File: src/rtl/calc_pkg.sv
// Shared opcode, state and width definitions for the calculator ALU datapath.
package calc_pkg;

  localparam int DEF_WIDTH  = 11;
  localparam int DEF_RWIDTH = 21;

  localparam logic [1:0] OP_ADD = 2'b00;
  localparam logic [1:0] OP_SUB = 2'b01;
  localparam logic [1:0] OP_MUL = 2'b10;
  localparam logic [1:0] OP_DIV = 2'b11;

  localparam logic [1:0] ST_IDLE = 2'd0;
  localparam logic [1:0] ST_EXEC = 2'd1;
  localparam logic [1:0] ST_DIV  = 2'd2;
  localparam logic [1:0] ST_DONE = 2'd3;

  typedef enum logic [1:0] {
    IDLE = ST_IDLE,
    EXEC = ST_EXEC,
    DIV  = ST_DIV,
    DONE = ST_DONE
  } state_t;

endpackage

File: src/rtl/seq_divider.sv
// Restoring shift-subtract divider datapath: one quotient bit per step, WIDTH steps.
// start loads the dividend; quot_next/rem_next expose the value the current step will commit.
module seq_divider #(
  parameter int WIDTH = 11
) (
  input  logic             clock,
  input  logic             reset,
  input  logic             start,
  input  logic             step,
  input  logic [WIDTH-1:0] dividend,
  input  logic [WIDTH-1:0] divisor,
  output logic             last,
  output logic [WIDTH-1:0] quot_next,
  output logic [WIDTH-1:0] rem_next
);

  localparam int CW = $clog2(WIDTH);

  logic [WIDTH-1:0] quot;
  logic [WIDTH-1:0] rem;
  logic [CW-1:0]    cnt;
  logic [WIDTH:0]   shifted;

  // rem stays below divisor, so the shifted partial remainder fits in WIDTH+1 bits.
  always_comb begin
    shifted   = {rem, quot[WIDTH-1]};
    quot_next = {quot[WIDTH-2:0], 1'b0};
    rem_next  = shifted[WIDTH-1:0];
    if (shifted >= {1'b0, divisor}) begin
      rem_next     = WIDTH'(shifted - {1'b0, divisor});
      quot_next[0] = 1'b1;
    end
  end

  assign last = (cnt == '0);

  always_ff @(posedge clock or posedge reset) begin
    if (reset) begin
      quot <= '0;
      rem  <= '0;
      cnt  <= '0;
    end else if (start) begin
      quot <= dividend;
      rem  <= '0;
      cnt  <= CW'(WIDTH - 1);
    end else if (step) begin
      quot <= quot_next;
      rem  <= rem_next;
      if (cnt != '0) cnt <= cnt - 1'b1;
    end
  end

endmodule

File: src/rtl/alu_sequencer.sv
// Multi-cycle ALU sequencer: add/sub/mul in one compute cycle, div over WIDTH steps.
// Status outputs are registered from the state, so done_strobe lands 2 (or WIDTH+2) edges after ex_strobe.
module alu_sequencer
  import calc_pkg::*;
#(
  parameter int WIDTH  = DEF_WIDTH,
  parameter int RWIDTH = DEF_RWIDTH
) (
  input  logic              clock,
  input  logic              reset,
  input  logic              ex_strobe,
  input  logic              clear_strobe,
  input  logic              ms_strobe,
  input  logic [1:0]        op_code,
  input  logic [WIDTH-1:0]  reg_A_bin,
  input  logic [WIDTH-1:0]  reg_B_bin,
  output logic              busy,
  output logic              done_strobe,
  output logic [RWIDTH-1:0] result,
  output logic [RWIDTH-1:0] remainder,
  output logic              remain,
  output logic              neg,
  output logic              div_zero,
  output logic              mem_load
);

  state_t           state;
  logic [WIDTH-1:0] a_q;
  logic [WIDTH-1:0] b_q;
  logic [1:0]       op_q;
  logic             pending;

  logic             div_start;
  logic             div_step;
  logic             div_last;
  logic [WIDTH-1:0] quot_next;
  logic [WIDTH-1:0] rem_next;

  assign div_start = (state == EXEC) && (op_q == OP_DIV) && (b_q != '0);
  assign div_step  = (state == DIV);

  seq_divider #(.WIDTH(WIDTH)) u_div (
    .clock     (clock),
    .reset     (reset),
    .start     (div_start),
    .step      (div_step),
    .dividend  (a_q),
    .divisor   (b_q),
    .last      (div_last),
    .quot_next (quot_next),
    .rem_next  (rem_next)
  );

  always_ff @(posedge clock or posedge reset) begin
    if (reset) begin
      state       <= IDLE;
      a_q         <= '0;
      b_q         <= '0;
      op_q        <= OP_ADD;
      pending     <= 1'b0;
      busy        <= 1'b0;
      done_strobe <= 1'b0;
      result      <= '0;
      remainder   <= '0;
      remain      <= 1'b0;
      neg         <= 1'b0;
      div_zero    <= 1'b0;
      mem_load    <= 1'b0;
    end else if (clear_strobe) begin
      state       <= IDLE;
      pending     <= 1'b0;
      busy        <= 1'b0;
      done_strobe <= 1'b0;
      result      <= '0;
      remainder   <= '0;
      remain      <= 1'b0;
      neg         <= 1'b0;
      div_zero    <= 1'b0;
      mem_load    <= 1'b0;
    end else begin
      busy        <= (state == EXEC) || (state == DIV);
      done_strobe <= (state == DONE);
      mem_load    <= 1'b0;
      case (state)
        IDLE: begin
          if (ex_strobe) begin
            a_q   <= reg_A_bin;
            b_q   <= reg_B_bin;
            op_q  <= op_code;
            state <= EXEC;
            if (ms_strobe) pending <= 1'b1;
          end else if (ms_strobe) begin
            mem_load <= 1'b1;
          end
        end
        EXEC: begin
          if (ms_strobe) pending <= 1'b1;
          remainder <= '0;
          remain    <= 1'b0;
          neg       <= 1'b0;
          div_zero  <= 1'b0;
          state     <= DONE;
          case (op_q)
            OP_ADD: result <= RWIDTH'(a_q) + RWIDTH'(b_q);
            OP_SUB: begin
              result <= RWIDTH'(a_q) - RWIDTH'(b_q);
              neg    <= (a_q < b_q);
            end
            OP_MUL: result <= RWIDTH'(a_q) * RWIDTH'(b_q);
            default: begin
              if (b_q == '0) begin
                result   <= '0;
                div_zero <= 1'b1;
              end else begin
                // Previous result holds until the final divide step overwrites it.
                state <= DIV;
              end
            end
          endcase
        end
        DIV: begin
          if (ms_strobe) pending <= 1'b1;
          if (div_last) begin
            result    <= RWIDTH'(quot_next);
            remainder <= RWIDTH'(rem_next);
            remain    <= (rem_next != '0);
            state     <= DONE;
          end
        end
        DONE: begin
          // Deferred store fires alongside done_strobe, once the result has settled.
          if (pending || ms_strobe) mem_load <= 1'b1;
          pending <= 1'b0;
          state   <= IDLE;
        end
        default: state <= IDLE;
      endcase
    end
  end

endmodule

File: config.mk
export PLATFORM = ihp-sg13g2
export DESIGN_NAME = alu_sequencer
export DESIGN_NICKNAME = d
export VERILOG_FILES = /design/src/rtl/calc_pkg.sv /design/src/rtl/seq_divider.sv /design/src/rtl/alu_sequencer.sv
export SDC_FILE = /design/constraint.sdc
export NUM_CORES = 1
export LEC_CHECK = 0
export BUFFER_PORTS_ARGS = -buffer_cell sg13g2_buf_2
export CORE_AREA = 18 18 196 216
export CTS_CLUSTER_DIAMETER = 50
export DETAILED_ROUTE_END_ITERATION = 16
export DIE_AREA = 0 0 214 234
export GPL_TIMING_DRIVEN = 0
export PLACE_DENSITY = 0.77
export SLEW_MARGIN = 20
export SYNTH_ARGS = -nofsm -noshare
export SYNTH_HDL_FRONTEND = slang
export SYNTH_HIERARCHICAL = 1
export SYNTH_SLANG_ARGS = --single-unit
File: constraint.sdc
create_clock -name clock -period 3.5 [get_ports clock]
set_input_delay 0.175 -clock clock [delete_from_list [all_inputs] [get_ports clock]]
set_output_delay 0.175 -clock clock [all_outputs]
set_load 0.01 [all_outputs]
Word-level counts from Yosys, hierarchy flattened
Cells that the tools add are included.

$add $sub $neg: 4. $mul: 1. Div/mod/pow operators: 0. Magnitude comparators: 2. Equal/unequal tests: 9. Shifts and indexed selects: 0. Muxes and demuxes: 44. Bitwise operators: 1. Reductions and logical operators: 22.

Operators by type and width (count): two-way mux 21 bit (5); one-hot mux 21 bit (2 select lines) (2); one-hot mux 21 bit (3 select lines) (1); two-way mux 11 bit (5); nonzero test 11 bit (2); multiplier 11 x 11 -> 21 bit (1); two-way mux 1 bit (21); adder 11 x 11 -> 12 bit (1); >= comparator 12 x 11 -> 1 bit (1); two-way mux 4 bit (3); subtractor 11 x 11 -> 12 bit (1); logical NOT 11 bit (1); < comparator 11 bit (1); subtractor 11 bit (1); == test 2 bit, second input constant (4); one-hot mux 2 bit (4 select lines) (1); two-way mux 2 bit (3); inequality test 6 x 2 -> 1 bit, second input constant (1); AND reduction 2 bit (3); AND reduction 3 bit (2); nonzero test 2 bit (3); == test 2 x 1 -> 1 bit, second input constant (2); logical NOT 2 bit (2); logical NOT 4 bit (1); other kinds (12) (15).

Flip-flop bits (word level): 101. Bits in latches: 0. Bits in writable memories: 0. ROM bits: 0. Output and inout bits: 48. Word-level logic and storage cells: 99. Memories kept: 0.

Depth between registers and ports, before layout
Gate-level depths: netlist of run 1.

Depth in word-level cells: 6. Gate-level depth with buffers: 22.

Cells and area by module
Netlist of run 1, hierarchy kept.

Modules (own cells, without submodules): alu_sequencer (instances 1, cells each 1370, area each 16230.4 µm²); seq_divider (instances 1, cells each 296, area each 3902.7 µm²).

Least setup slack after synthesis of run 1
No wires, ideal clock.

Kind: register -> register. Start: register b_q[6]. End: register result[18]. Setup time: 129 ps. Arrival time: 2651 ps. Required time: 3371 ps. Slack: 721 ps. Cell stages (with the launch flop): 20. Path buffers: 2. Period minus slack after synthesis: 2779 ps. Cells stage by stage: dfrbpq_1 -> buf_4 -> buf_2 -> nand2_1 -> xnor2_1 -> mux2_1 -> or2_1 -> a221oi_1 -> xnor2_1 -> xnor2_1 -> o21ai_1 -> a21oi_1 -> o21ai_1 -> a221oi_1 -> o21ai_1 -> a221oi_1 -> nor3_2 -> o21ai_1 -> xnor2_1 -> o21ai_1.

Longest elaborated chain between the ends: 4. Elaborated cells between the ends (all ways): 8. Those cells by class: add/sub (1); mul (1); eq/ne (1); mux (3); reduce/logical (2).

Ends and longest elaborated chain: start: declaration (RTL line alu_sequencer.sv:29) `logic [WIDTH-1:0] b_q;`; start signal: assignment (RTL line alu_sequencer.sv:88) `b_q <= reg_B_bin;`; multiplier 11 x 11 -> 21 bit or subtractor 11 x 11 -> 12 bit (tied branches) (RTL line alu_sequencer.sv:109, alu_sequencer.sv:106); one-hot mux 21 bit (3 select lines) (RTL line alu_sequencer.sv:103) `case (op_q)`; one-hot mux 21 bit (2 select lines) (RTL line alu_sequencer.sv:84) `case (state)`; two-way mux 21 bit (RTL line alu_sequencer.sv:69) `end else if (clear_strobe) begin`; end signal: assignment (RTL line alu_sequencer.sv:104) `OP_ADD: result <= RWIDTH'(a_q) + RWIDTH'(b_q);`; end signal: assignment (RTL line alu_sequencer.sv:106) `result <= RWIDTH'(a_q) - RWIDTH'(b_q);`; end signal: assignment (RTL line alu_sequencer.sv:109) `OP_MUL: result <= RWIDTH'(a_q) * RWIDTH'(b_q);`; end: declaration (RTL line alu_sequencer.sv:19) `output logic [RWIDTH-1:0] result,`.

Parallel ways exist; a longest one is shown, timed or not. A chain may end at the register's enable or synchronous reset.

Final worst setup path of run 1
Start: register a_q[2]. End: register result[20].

Longest elaborated chain between the ends: 4. Elaborated cells between the ends (all ways): 5. Those cells by class: add/sub (1); mul (1); mux (3).

Ends and longest elaborated chain: start: declaration (RTL line alu_sequencer.sv:28) `logic [WIDTH-1:0] a_q;`; start signal: assignment (RTL line alu_sequencer.sv:87) `a_q <= reg_A_bin;`; multiplier 11 x 11 -> 21 bit or subtractor 11 x 11 -> 12 bit (tied branches) (RTL line alu_sequencer.sv:109, alu_sequencer.sv:106); one-hot mux 21 bit (3 select lines) (*) (RTL line alu_sequencer.sv:103); one-hot mux 21 bit (2 select lines) (*) (RTL line alu_sequencer.sv:84); two-way mux 21 bit (*) (RTL line alu_sequencer.sv:69).

Every way passes the cells marked *; elsewhere a longest branch is shown, timed or not.

==> results of run 1 <==
state kept, by name (all words and copies together) (netlist names), 2 cells and up:
signal and flops:
state 2, b_q 11, u_div/rem 11, a_q 11, op_q 2, u_div/quot 11, u_div/cnt 4, result 21
remainder 11
worst max-delay path, stage by stage (launching register included):
cell	delay, ns
sg13g2_dfrbpq_1	0.20
sg13g2_buf_8	0.10
sg13g2_buf_8	0.07
sg13g2_buf_2	0.14
sg13g2_a22oi_1	0.12
sg13g2_o21ai_1	0.21
sg13g2_xnor2_1	0.15
sg13g2_xnor2_1	0.13
sg13g2_o21ai_1	0.11
sg13g2_buf_2	0.11
sg13g2_nand2_2	0.08
sg13g2_a221oi_1	0.18
sg13g2_o21ai_1	0.13
sg13g2_xor2_1	0.12
sg13g2_buf_2	0.12
sg13g2_buf_1	0.09
sg13g2_nand2_1	0.06
sg13g2_a22oi_1	0.14
sg13g2_o21ai_1	0.19
sg13g2_a221oi_1	0.30
sg13g2_o21ai_1	0.12
sg13g2_a221oi_1	0.21
sg13g2_xnor2_1	0.12
sg13g2_o21ai_1	0.08
cell families (layout without fill, tap and decap cells):
| logic type | Yosys count | count (layout) |
|---|---|---|
| and+or+nand+nor | 718 | 718 |
| AOI/OAI and AO/OA | 399 | 399 |
| xor gates and xnor gates | 222 | 222 |
| buffers and inverters | 198 | 524 |
| DFF | 91 | 91 |
| muxes | 37 | 37 |
| other | 1 | 10 |
per-stage QoR:
| stage | setup TNS, ns | instances | setup slack [ns] | hold WS [ns] |
|---|---|---|---|---|
| 6_report | 0 | 2001 | 0.1202 | 0.06535 |
| 3_5_place_dp | -5.493 | 1840 | -0.6030 | 0.2790 |
| 3_3_place_gp | -0.1003 | 1740 | -0.04135 | 0.2786 |
| 5_1_grt | -0.4814 | 2001 | -0.1012 | 0.02836 |
| 2_1_floorplan | 0 | 1675 | 0.7205 | 0.2656 |
| 4_1_cts | 0 | 1884 | 0.001585 | 0.05356 |
what timing repair did:
action,CTS,global route
pin swaps,28,97
endpoints found under the setup margin,12,12
resized for setup,39,127
hold buffers,0,0
setup buffers,22,121
Yosys cell counts (3+ instances only):
master and n:
sg13g2_and2_1 54, sg13g2_nor3_2 3, sg13g2_and3_1 7, sg13g2_or3_1 5, sg13g2_and4_1 6, sg13g2_mux2_1 36, sg13g2_nor2b_1 45, sg13g2_nand3b_1 16
sg13g2_a21oi_2 4, sg13g2_buf_4 6, sg13g2_nand4_1 22, sg13g2_dfrbpq_1 91, sg13g2_buf_8 15, sg13g2_o21ai_1 156, sg13g2_a21oi_1 136, sg13g2_nor4_1 11
sg13g2_buf_2 22, sg13g2_nand2_2 5, sg13g2_inv_1 60, sg13g2_nor2_1 118, sg13g2_nand2_1 241, sg13g2_xnor2_1 157, sg13g2_a221oi_1 32, sg13g2_nor3_1 38
sg13g2_xor2_1 65, sg13g2_a22oi_1 33, sg13g2_buf_1 95, sg13g2_nand3_1 58, sg13g2_a21o_1 38, sg13g2_nand2b_1 51, sg13g2_or2_1 36
per-layer routing:
metal | GRT usage | routed length [um] | up-vias | share of wire
Metal2 | 0.3498 | 26580 | 5967 | 0.50
Metal3 | 0.1826 | 20300 | 823 | 0.38
Metal1 | - | - | 6343 | -
Metal5 | 0 | 76 | - | 0.0014
Metal4 | 0.01654 | 6287 | 14 | 0.12
worst max path at each step:
| stage | endpoint | slack, ns |
|---|---|---|
| finish | result[20]$_DFFE_PP0P_ | 0.12 |
| global route | result[19]$_DFFE_PP0P_ | -0.10 |
| CTS | result[20]$_DFFE_PP0P_ | 0.002 |
| detailed placement | result[19]$_DFFE_PP0P_ | -0.60 |
| global placement | result[19]$_DFFE_PP0P_ | -0.04 |
| floorplan | result[18]$_DFFE_PP0P_ | 0.72 |
cell type report:
cell class,instances,area [sq um]
multi-input combinational,1376,14210
fill,1793,10780
sequential,91,4485
timing repair buffer,308,2814
buffer,134,1448
clock buffer,17,749.3
inverter,60,328.4
tie,10,72.58
clock inverter,5,27.22
==> load_flow_metrics.sql, run 1 <==
INSERT INTO impl_metrics (metric_group, metric, value, unit) VALUES
('synthesis', 'synthesis.area_per_instance', '12.09', 'sq um'),
('floorplanning', 'io_pins', '77', ''),
('layout', 'fin_nets', '2027', ''),
('synthesis', 'synth_mux_area_frac', '0.03343', ''),
('sta', 'achievable-frequency', '0.2959', 'GHz'),
('detailed_routing', 'number_of_remaining_drc_errors', '0', ''),
('grt', 'grt_antenna_before_repair', '0', ''),
('grt', 'groute.usage.overall', '0.1325', ''),
('synthesis', 'post-synth-top-area-cell', 'sg13g2_dfrbpq_1', ''),
('grt', 'grt_max_degree', '17', ''),
('clocking', 'clockBufferDepth', '2', ''),
('critical_path', 'worstPathRequired', '3.67', 'ns'),
('detailed_routing', 'total_number_of_vias', '13150', ''),
('placed_design', 'dp_hpwl', '41320', 'um'),
('sta', 'relSlewSlack', '0.8666', ''),
('critical_path', 'r2r_end', 'result[20]$_DFFE_PP0P_', ''),
('layout', 'drive_gt1_frac', '0.1274', ''),
('floorplanning', 'number_of_placement_rows', '52', ''),
('layout', 'final_design_area_no_fill', '24130', 'sq um'),
('layout', 'leading_cell_type_in_the_layout_fill_and_taps_excluded', 'sg13g2_buf_1', ''),
('floorplanning', 'start_util', '0.5768', ''),
('critical_path', 'crit_path_end_kind', 'flop', ''),
('sta', 'fanout_violations', '1', ''),
('synthesis', 'syn_inst_count', '1666', ''),
('critical_path', 'regToRegSetupSlack', '0.12', 'ns'),
('critical_path', 'path_class', 'flop to flop', ''),
('synthesis', 'area_share_of_the_largest_cell_type_after_synthesis', '0.2214', ''),
('critical_path', 'worst_setup_path_startpoint', 'a_q[2]$_DFFE_PP0P_', ''),
('critical_path', 'worstPathArrival', '3.55', 'ns'),
('placed_design', 'port_buffers', '65', ''),
('synthesis', 'synth_seq_cells', '91', ''),
('hold_path', 'destination_of_the_worst_hold_path', 'a_q[10]$_DFFE_PP0P_', ''),
('floorplanning', 'horiz_die_dim', '214', 'um'),
('clocking', 'numCtsBuffers', '17', ''),
('clocking', 'clk-insertion-delay-late', '0.30', 'ns'),
('hold_path', 'whs_path_depth', '2', ''),
('clocking', 'cts.clk_slew.worst_paths', '0.03', 'ns'),
('sta', 'final-max-slew-violation-count', '0', ''),
('detailed_routing', 'route.detailed.vias_per_inst', '6.570', ''),
('sta', 'timing.final.crit_share', '0.9657', ''),
('detailed_routing', 'drt-total-wl', '53250', 'um'),
('sta', 'max_slew.worst_pin.slew', '0.3345', 'ns'),
('hold_path', 'hp-class', 'input pin to flop', ''),
('layout', 'layout.cells.most_common_list', 'sg13g2_buf_1 (276), sg13g2_nand2_1 (224), sg13g2_xnor2_1 (157), sg13g2_o21ai_1 (156), sg13g2_a21oi_1 (124)', ''),
('grt', 'vias_in_the_first_global_route', '11690', ''),
('sta', 'hold_violations', '0', ''),
('synthesis', 'post_synth_num_cell_types', '35', ''),
('sta', 'timing.final.crit_period', '3.380', 'ns'),
('floorplanning', 'die_height', '234', 'um'),
('synthesis', 'largest_family_of_logic_cells_by_synthesized_area', 'simple AND/OR/NAND/NOR gates', ''),
('detailed_routing', 'drt.antenna.violating_nets', '0', ''),
('clocking', 'h_tree_depth_reported_by_cts', '4', ''),
('synthesis', 'synth_compound_gate_area_share', '0.1993', ''),
('synthesis', 'post_synth_xor_area_fraction', '0.1601', ''),
('sta', 'setup-violations-final', '0', ''),
('clocking', 'cts.sinks', '91', ''),
('run_status', 'outcome', 'finished with violations', ''),
('floorplanning', 'n_tap_cell', '0', ''),
('detailed_routing', 'route.detailed.wl_per_inst', '26.61', 'um'),
('critical_path', 'rr_worst_depth', '23', ''),
('detailed_routing', 'detail_route.first_pass.iterations', '5', ''),
('job', 'maxCapViolations', '0', ''),
('sta', 'fin_worst_skew', '0.01525', 'ns'),
('synthesis', 'synth-simple-area-share', '0.3032', ''),
('critical_path', 'reg2reg_from', 'a_q[2]$_DFFE_PP0P_', ''),
('placed_design', 'weighted_congestion_at_the_end_of_routability_driven_global_placement', '0.4933', ''),
('critical_path', 'critical_path.startpoint_type', 'flop', ''),
('grt', 'grt_first_pass_wirelength', '77700', 'um'),
('placed_design', 'detailed_place.area', '21520', 'sq um'),
('run_status', 'violated_checks', 'max-fanout violations', ''),
('synthesis', 'post_synth_instance_area', '20130', 'sq um');
Power of run 1 is left out: the tool's default activity adds up to more than one toggle a clock period on the data nets, which glitch-free logic cannot reach.
==> inputs of run 2 (changes only) <==
--- a/config.mk
+++ b/config.mk
@@ -12,6 +12,7 @@
 export DIE_AREA = 0 0 214 234
 export GPL_TIMING_DRIVEN = 0
 export PLACE_DENSITY = 0.77
+export REMOVE_ABC_BUFFERS = 1
 export SLEW_MARGIN = 20
 export SYNTH_ARGS = -nofsm -noshare
 export SYNTH_HDL_FRONTEND = slang
==> load_flow_metrics.sql, run 2 (same netlist as run 1, synthesis figures left out) <==
INSERT INTO impl_metrics (metric_group, metric, value, unit) VALUES
('clocking', 'clockBufferDepth', '2', ''),
('sta', 'timing.final.crit_period', '3.431', 'ns'),
('placed_design', 'weighted_congestion_at_the_end_of_routability_driven_global_placement', '0.4719', ''),
('floorplanning', 'n_tap_cell', '0', ''),
('floorplanning', 'start_util', '0.5768', ''),
('detailed_routing', 'drt_first_iter_violations', '1201', ''),
('layout', 'max_flop_register', 'result', ''),
('sta', 'fanout_violations', '1', ''),
('grt', 'grt_max_degree', '17', ''),
('sta', 'setup-violations-final', '0', ''),
('clocking', 'clk-insertion-delay-late', '0.30', 'ns'),
('run_status', 'violated_checks', 'max-fanout violations', ''),
('sta', 'timing.final.crit_share', '0.9804', ''),
('critical_path', 'cp_slowest_cell', 'sg13g2_dfrbpq_2', ''),
('sta', 'worst_setup_margin', '0.06856', 'ns'),
('sta', 'relSlewSlack', '0.8525', ''),
('critical_path', 'critical_path.startpoint_type', 'flop', ''),
('clocking', 'cts.sinks', '91', ''),
('clocking', 'cts.clk_slew.worst_paths', '0.03', 'ns'),
('floorplanning', 'die_height', '234', 'um'),
('sta', 'tns', '0', 'ns'),
('clocking', 'h_tree_depth_reported_by_cts', '4', ''),
('critical_path', 'crit_path_end_kind', 'flop', ''),
('floorplanning', 'io_pins', '77', ''),
('critical_path', 'path_buf_inv', '6', ''),
('grt', 'grt_antenna_before_repair', '0', ''),
('detailed_routing', 'total_number_of_vias', '12480', ''),
('clocking', 'numCtsBuffers', '17', ''),
('layout', 'fin_nets', '1894', ''),
('placed_design', 'dp_worst_setup_slack', '-0.4687', 'ns'),
('critical_path', 'regToRegSetupSlack', '0.07', 'ns'),
('detailed_routing', 'detail_route.first_pass.iterations', '5', ''),
('hold_path', 'hp-class', 'input pin to flop', ''),
('critical_path', 'crit_path_cell_trace', 'buf_4 > buf_2 > and2_1 > xor2_1 > xnor2_1 > xnor2_1 > nand3_1 > nand3_1 > nand3_1 > buf_1 > a21oi_2 > xnor2_1 > and4_1 > nor3_1 > a21oi_2 > a221oi_1 > buf_2 > buf_1 > buf_1 > o21ai_1 > nand2_1 > a21o_1 > o21ai_1', ''),
('clocking', 'cts_root_buf', 'sg13g2_buf_8', ''),
('floorplanning', 'number_of_placement_rows', '52', ''),
('clocking', 'cts_tree', 'built', ''),
('critical_path', 'worstPathRequired', '3.67', 'ns'),
('critical_path', 'critical_path.max_fanout', '8', ''),
('floorplanning', 'horiz_die_dim', '214', 'um'),
('detailed_routing', 'drt-total-wl', '48840', 'um'),
('sta', 'final-max-slew-violation-count', '0', ''),
('placed_design', 'dp_hpwl', '38350', 'um'),
('sta', 'fin_worst_skew', '0.004563', 'ns'),
('grt', 'grt_first_pass_wirelength', '73890', 'um'),
('run_status', 'outcome', 'finished with violations', ''),
('floorplanning', 'die_outline_area', '50080', 'sq um'),
('layout', 'final_design_area_no_fill', '22390', 'sq um'),
('detailed_routing', 'route.detailed.wl_per_inst', '26.14', 'um'),
('layout', 'layout.cells.most_common_list', 'sg13g2_nand2_1 (235), sg13g2_buf_1 (185), sg13g2_xnor2_1 (157), sg13g2_o21ai_1 (156), sg13g2_a21oi_1 (132)', ''),
('hold_path', 'holdCritStartpoint', 'reg_A_bin[2]', ''),
('layout', 'antenna-diode-count', '0', ''),
('floorplanning', 'core', '34910', 'sq um'),
('grt', 'vias_in_the_first_global_route', '11160', ''),
('grt', 'groute.usage.overall', '0.1250', ''),
('placed_design', 'detailed_place.area', '20710', 'sq um'),
('critical_path', 'cpPeakStageDelay', '0.23', 'ns'),
('detailed_routing', 'number_of_remaining_drc_errors', '0', ''),
('layout', 'leading_cell_type_in_the_layout_fill_and_taps_excluded', 'sg13g2_nand2_1', ''),
('layout', 'drive_gt1_frac', '0.09850', ''),
('layout', 'largest_register_ffs', '21', ''),
('critical_path', 'path_class', 'flop to flop', ''),
('detailed_routing', 'route.detailed.vias_per_inst', '6.681', ''),
('critical_path', 'reg2reg_from', 'b_q[3]$_DFFE_PP0P_', ''),
('job', 'maxCapViolations', '0', ''),
('grt', 'globalRouteOverflowTotal', '0', ''),
('detailed_routing', 'drt.antenna.violating_nets', '0', ''),
('critical_path', 'crit_family', 'simple AND/OR/NAND/NOR gates', ''),
('sta', 'hold_violations', '0', ''),
('layout', 'utilization', '0.6413', ''),
('layout', 'syn_to_final_growth', '11.19', '%'),
('sta', 'achievable-frequency', '0.2914', 'GHz'),
('sta', 'max_slew.worst_pin.slew', '0.3699', 'ns'),
('critical_path', 'worstPathArrival', '3.60', 'ns'),
('placed_design', 'port_buffers', '66', ''),
('critical_path', 'worst_setup_path_startpoint', 'b_q[3]$_DFFE_PP0P_', ''),
('sta', 'grt_setup_unrepaired', 'true', '');
## run 2: routing by layer
layer | wire length [um] | GRT usage | vias to the layer above
Metal3 | 19780 | 0.1831 | 677
Metal4 | 4819 | 0.01383 | 24
Metal5 | 129 | 0 | -
Metal1 | - | - | 6062
Metal2 | 24110 | 0.3182 | 5717
## run 2: path summary, 6_finish.rpt
| path | end | cells past startpoint |
|---|---|---|
| max | result[19]$_DFFE_PP0P_ | 23 |
| min | a_q[2]$_DFFE_PP0P_ | 2 |
| max reg2reg | result[19]$_DFFE_PP0P_ | 23 |
| min reg2reg | result[1]$_DFFE_PP0P_ | 2 |
| max in group asynchronous | b_q[10]$_DFFE_PP0P_ | 7 |
| min in group asynchronous | u_div/rem[7]$_DFFE_PP0P_ | 3 |
## run 2: final cells by class
| cell class | count | area, sq um |
|---|---|---|
| inverter | 60 | 326.6 |
| tie | 10 | 72.58 |
| fill | 1920 | 12520 |
| multi-input combinational | 1376 | 14090 |
| clock buffer | 17 | 749.3 |
| sequential | 91 | 4480 |
| timing repair buffer | 309 | 2647 |
| clock inverter | 5 | 27.22 |
## run 2: per-stage QoR
| stage | hold slack, ns | cells |
|---|---|---|
| 2_1_floorplan | 0.2277 | 1537 |
| 3_3_place_gp | 0.2719 | 1603 |
| 3_5_place_dp | 0.2751 | 1774 |
| 4_1_cts | 0.04529 | 1813 |
| 5_1_grt | 0.04300 | 1868 |
| 6_report | 0.06645 | 1868 |
## run 2: repair_timing
item,4_1_cts,5_1_grt
setup buffers,20,63
hold buffers,0,0
gates resized for setup,14,92
pin swaps,11,45
endpoints found under the setup margin,12,12
Power of run 2 is left out for the same reason.
==> inputs of run 3 (changes only) <==
--- a/config.mk
+++ b/config.mk
@@ -6,13 +6,12 @@
 export NUM_CORES = 1
 export LEC_CHECK = 0
 export BUFFER_PORTS_ARGS = -buffer_cell sg13g2_buf_2
-export CORE_AREA = 18 18 196 216
+export CORE_AREA = 20 20 198 218
 export CTS_CLUSTER_DIAMETER = 50
 export DETAILED_ROUTE_END_ITERATION = 16
-export DIE_AREA = 0 0 214 234
+export DIE_AREA = 0 0 218 238
 export GPL_TIMING_DRIVEN = 0
 export PLACE_DENSITY = 0.77
-export REMOVE_ABC_BUFFERS = 1
 export SLEW_MARGIN = 20
 export SYNTH_ARGS = -nofsm -noshare
 export SYNTH_HDL_FRONTEND = slang
==> load_flow_metrics.sql, run 3 (same netlist as run 1, synthesis figures left out) <==
INSERT INTO impl_metrics (metric_group, metric, value, unit) VALUES
('run_status', 'outcome', 'finished with violations', ''),
('run_status', 'violated_checks', 'max-fanout violations', ''),
('detailed_routing', 'detail_route.first_pass.iterations', '5', ''),
('critical_path', 'cp_slowest_cell', 'sg13g2_xnor2_1', ''),
('floorplanning', 'die_height', '238', 'um'),
('grt', 'groute.usage.overall', '0.1286', ''),
('detailed_routing', 'wl_metal4', '6295', 'um'),
('sta', 'setup-violations-final', '0', ''),
('sta', 'timing.final.crit_share', '0.9887', ''),
('floorplanning', 'n_tap_cell', '0', ''),
('clocking', 'hold_buffers', '0', ''),
('sta', 'fin_worst_skew', '0.02322', 'ns'),
('clocking', 'cts.clk_slew.worst_paths', '0.03', 'ns'),
('critical_path', 'worstPathArrival', '3.64', 'ns'),
('detailed_routing', 'route.detailed.vias_per_inst', '6.568', ''),
('grt', 'grt_first_pass_wirelength', '78700', 'um'),
('grt', 'grt_antenna_before_repair', '0', ''),
('detailed_routing', 'total_number_of_vias', '13200', ''),
('hold_path', 'holdCritStartpoint', 'reg_B_bin[5]', ''),
('layout', 'syn_to_final_growth', '19.99', '%'),
('sta', 'hold_violations', '0', ''),
('detailed_routing', 'dr_wl_metal3', '21090', 'um'),
('floorplanning', 'core', '34240', 'sq um'),
('floorplanning', 'horiz_die_dim', '218', 'um'),
('critical_path', 'path_class', 'flop to flop', ''),
('clocking', 'numCtsBuffers', '17', ''),
('grt', 'grt_max_degree', '17', ''),
('layout', 'register_area', '4482', 'sq um'),
('critical_path', 'crit_top_cell', 'sg13g2_xnor2_1', ''),
('layout', 'footprint_of_the_multi_input_gates', '14180', 'sq um'),
('detailed_routing', 'number_of_remaining_drc_errors', '0', ''),
('layout', 'leading_cell_type_in_the_layout_fill_and_taps_excluded', 'sg13g2_buf_1', ''),
('detailed_routing', 'route.layer.metal2.wl', '26120', 'um'),
('layout', 'filler_cell_count', '1730', ''),
('clocking', 'cts_tree', 'built', ''),
('clocking', 'cts_root_buf', 'sg13g2_buf_8', ''),
('clocking', 'clockBufferDepth', '2', ''),
('detailed_routing', 'drt-total-wl', '53620', 'um'),
('layout', 'max_flop_register', 'result', ''),
('detailed_routing', 'drt.antenna.violating_nets', '0', ''),
('grt', 'vias_in_the_first_global_route', '11590', ''),
('critical_path', 'critical_path.max_fanout', '8', ''),
('sta', 'worst_setup_margin', '0.03967', 'ns'),
('clocking', 'cts.sinks', '91', ''),
('sta', 'relSlewSlack', '0.8605', ''),
('critical_path', 'regToRegSetupSlack', '0.04', 'ns'),
('layout', 'layout.cells.most_common_list', 'sg13g2_buf_1 (281), sg13g2_nand2_1 (224), sg13g2_xnor2_1 (157), sg13g2_o21ai_1 (156), sg13g2_a21oi_1 (125)', ''),
('critical_path', 'crit_path_end_kind', 'flop', ''),
('clocking', 'clk-insertion-delay-late', '0.31', 'ns'),
('sta', 'max_slew.worst_pin.slew', '0.3498', 'ns'),
('layout', 'drive_gt1_frac', '0.1254', ''),
('hold_path', 'whs_path_depth', '2', ''),
('layout', 'antenna-diode-count', '0', ''),
('floorplanning', 'number_of_placement_rows', '51', ''),
('critical_path', 'cpPeakStageDelay', '0.35', 'ns'),
('critical_path', 'worstPathRequired', '3.68', 'ns'),
('critical_path', 'reg2reg_from', 'a_q[1]$_DFFE_PP0P_', ''),
('sta', 'whs', '0.06249', 'ns'),
('placed_design', 'dp_hpwl', '41910', 'um'),
('job', 'maxCapViolations', '0', ''),
('hold_path', 'hp-class', 'input pin to flop', ''),
('layout', 'utilization', '0.7056', ''),
('grt', 'globalRouteOverflowTotal', '0', ''),
('critical_path', 'r2r_end', 'result[11]$_DFFE_PP0P_', ''),
('layout', 'fin_nets', '2035', ''),
('placed_design', 'port_buffers', '65', ''),
('sta', 'timing.final.crit_period', '3.460', 'ns'),
('clocking', 'h_tree_depth_reported_by_cts', '4', ''),
('hold_path', 'destination_of_the_worst_hold_path', 'b_q[5]$_DFFE_PP0P_', ''),
('detailed_routing', 'route.detailed.wl_per_inst', '26.69', 'um'),
('placed_design', 'weighted_congestion_at_the_end_of_routability_driven_global_placement', '0.5109', ''),
('sta', 'fanout_violations', '1', ''),
('sta', 'achievable-frequency', '0.2890', 'GHz'),
('placed_design', 'dp_worst_setup_slack', '-0.6373', 'ns'),
('detailed_routing', 'drt_first_iter_violations', '1329', ''),
('floorplanning', 'io_pins', '77', ''),
('sta', 'final-max-slew-violation-count', '0', ''),
('critical_path', 'rr_worst_depth', '23', ''),
('critical_path', 'critical_path.startpoint_type', 'flop', ''),
('layout', 'largest_register_ffs', '21', ''),
('floorplanning', 'die_outline_area', '51880', 'sq um'),
('critical_path', 'crit_path_cell_trace', 'buf_8 > buf_8 > buf_8 > buf_4 > nand2_1 > xor2_1 > xor2_1 > xnor2_1 > xor2_1 > xnor2_1 > xnor2_1 > or2_1 > a21oi_2 > o21ai_1 > buf_2 > buf_1 > and2_2 > a21o_1 > a221oi_1 > xnor2_1 > a221oi_1 > nor3_2 > a21o_1', ''),
('floorplanning', 'start_util', '0.5881', ''),
('sta', 'grt_setup_unrepaired', 'true', '');
[run 3: changes by cell type in the layout (fill, tap and decap cells not counted), sizes merged]
| cell | delta |
|---|---|
| buf | +141 |
[run 3: how the worst max path moves through the flow]
stage | cells after the start | start | endpoint | slack (ns)
6_report | 23 | a_q[1]$_DFFE_PP0P_ | result[11]$_DFFE_PP0P_ | 0.04
2_1_floorplan | 19 | b_q[6]$_DFFE_PP0P_ | result[18]$_DFFE_PP0P_ | 0.72
4_1_cts | 23 | a_q[4]$_DFFE_PP0P_ | result[16]$_DFFE_PP0P_ | 0.002
3_3_place_gp | 18 | b_q[6]$_DFFE_PP0P_ | result[16]$_DFFE_PP0P_ | -0.06
3_5_place_dp | 21 | b_q[6]$_DFFE_PP0P_ | result[18]$_DFFE_PP0P_ | -0.64
5_1_grt | 24 | b_q[6]$_DFFE_PP0P_ | result[20]$_DFFE_PP0P_ | -0.23
[run 3: layout make-up]
| type | instances | share of cell area |
|---|---|---|
| clock buffers | 17 | 0.03102 |
| multi-input cells | 1376 | 0.5868 |
| flip-flops and latches | 91 | 0.1855 |
| plain buffers | 133 | 0.05866 |
| inverters | 60 | 0.01359 |
| tie cells | 10 | 0.003004 |
| clock inverters | 5 | 0.001127 |
| repair buffers | 317 | 0.1203 |
[run 3: worst max-delay path, delay by kind of cell, from the launching register on]
family	cells	cell delay, ns
compound gates	6	0.79
xor+xnor	7	1.35
simple gates	4	0.51
buf+inv	6	0.52
flops	1	0.19
[run 3: per-stage QoR]
step           setup TNS (ns)  instance area [sq um]  instances
4_1_cts                     0                  22750       1913
2_1_floorplan               0                  20200       1675
6_report                    0                  24160       2009
3_5_place_dp           -5.817                  21520       1841
5_1_grt                -1.299                  24160       2009
3_3_place_gp          -0.2087                  20790       1740
[run 3: routing by layer]
metal,up-vias,GRT usage,part of all wire
Metal4,16,0.01182,0.12
Metal1,6357,-,-
Metal2,5991,0.3398,0.49
Metal3,832,0.1816,0.39
Metal5,-,0,0.0021
[run 3: repair_timing]
item,CTS,global route
endpoints found under the setup margin,12,13
resized for setup,31,133
setup buffers,50,104
pin swaps,32,88
Power of run 3 is left out for the same reason.
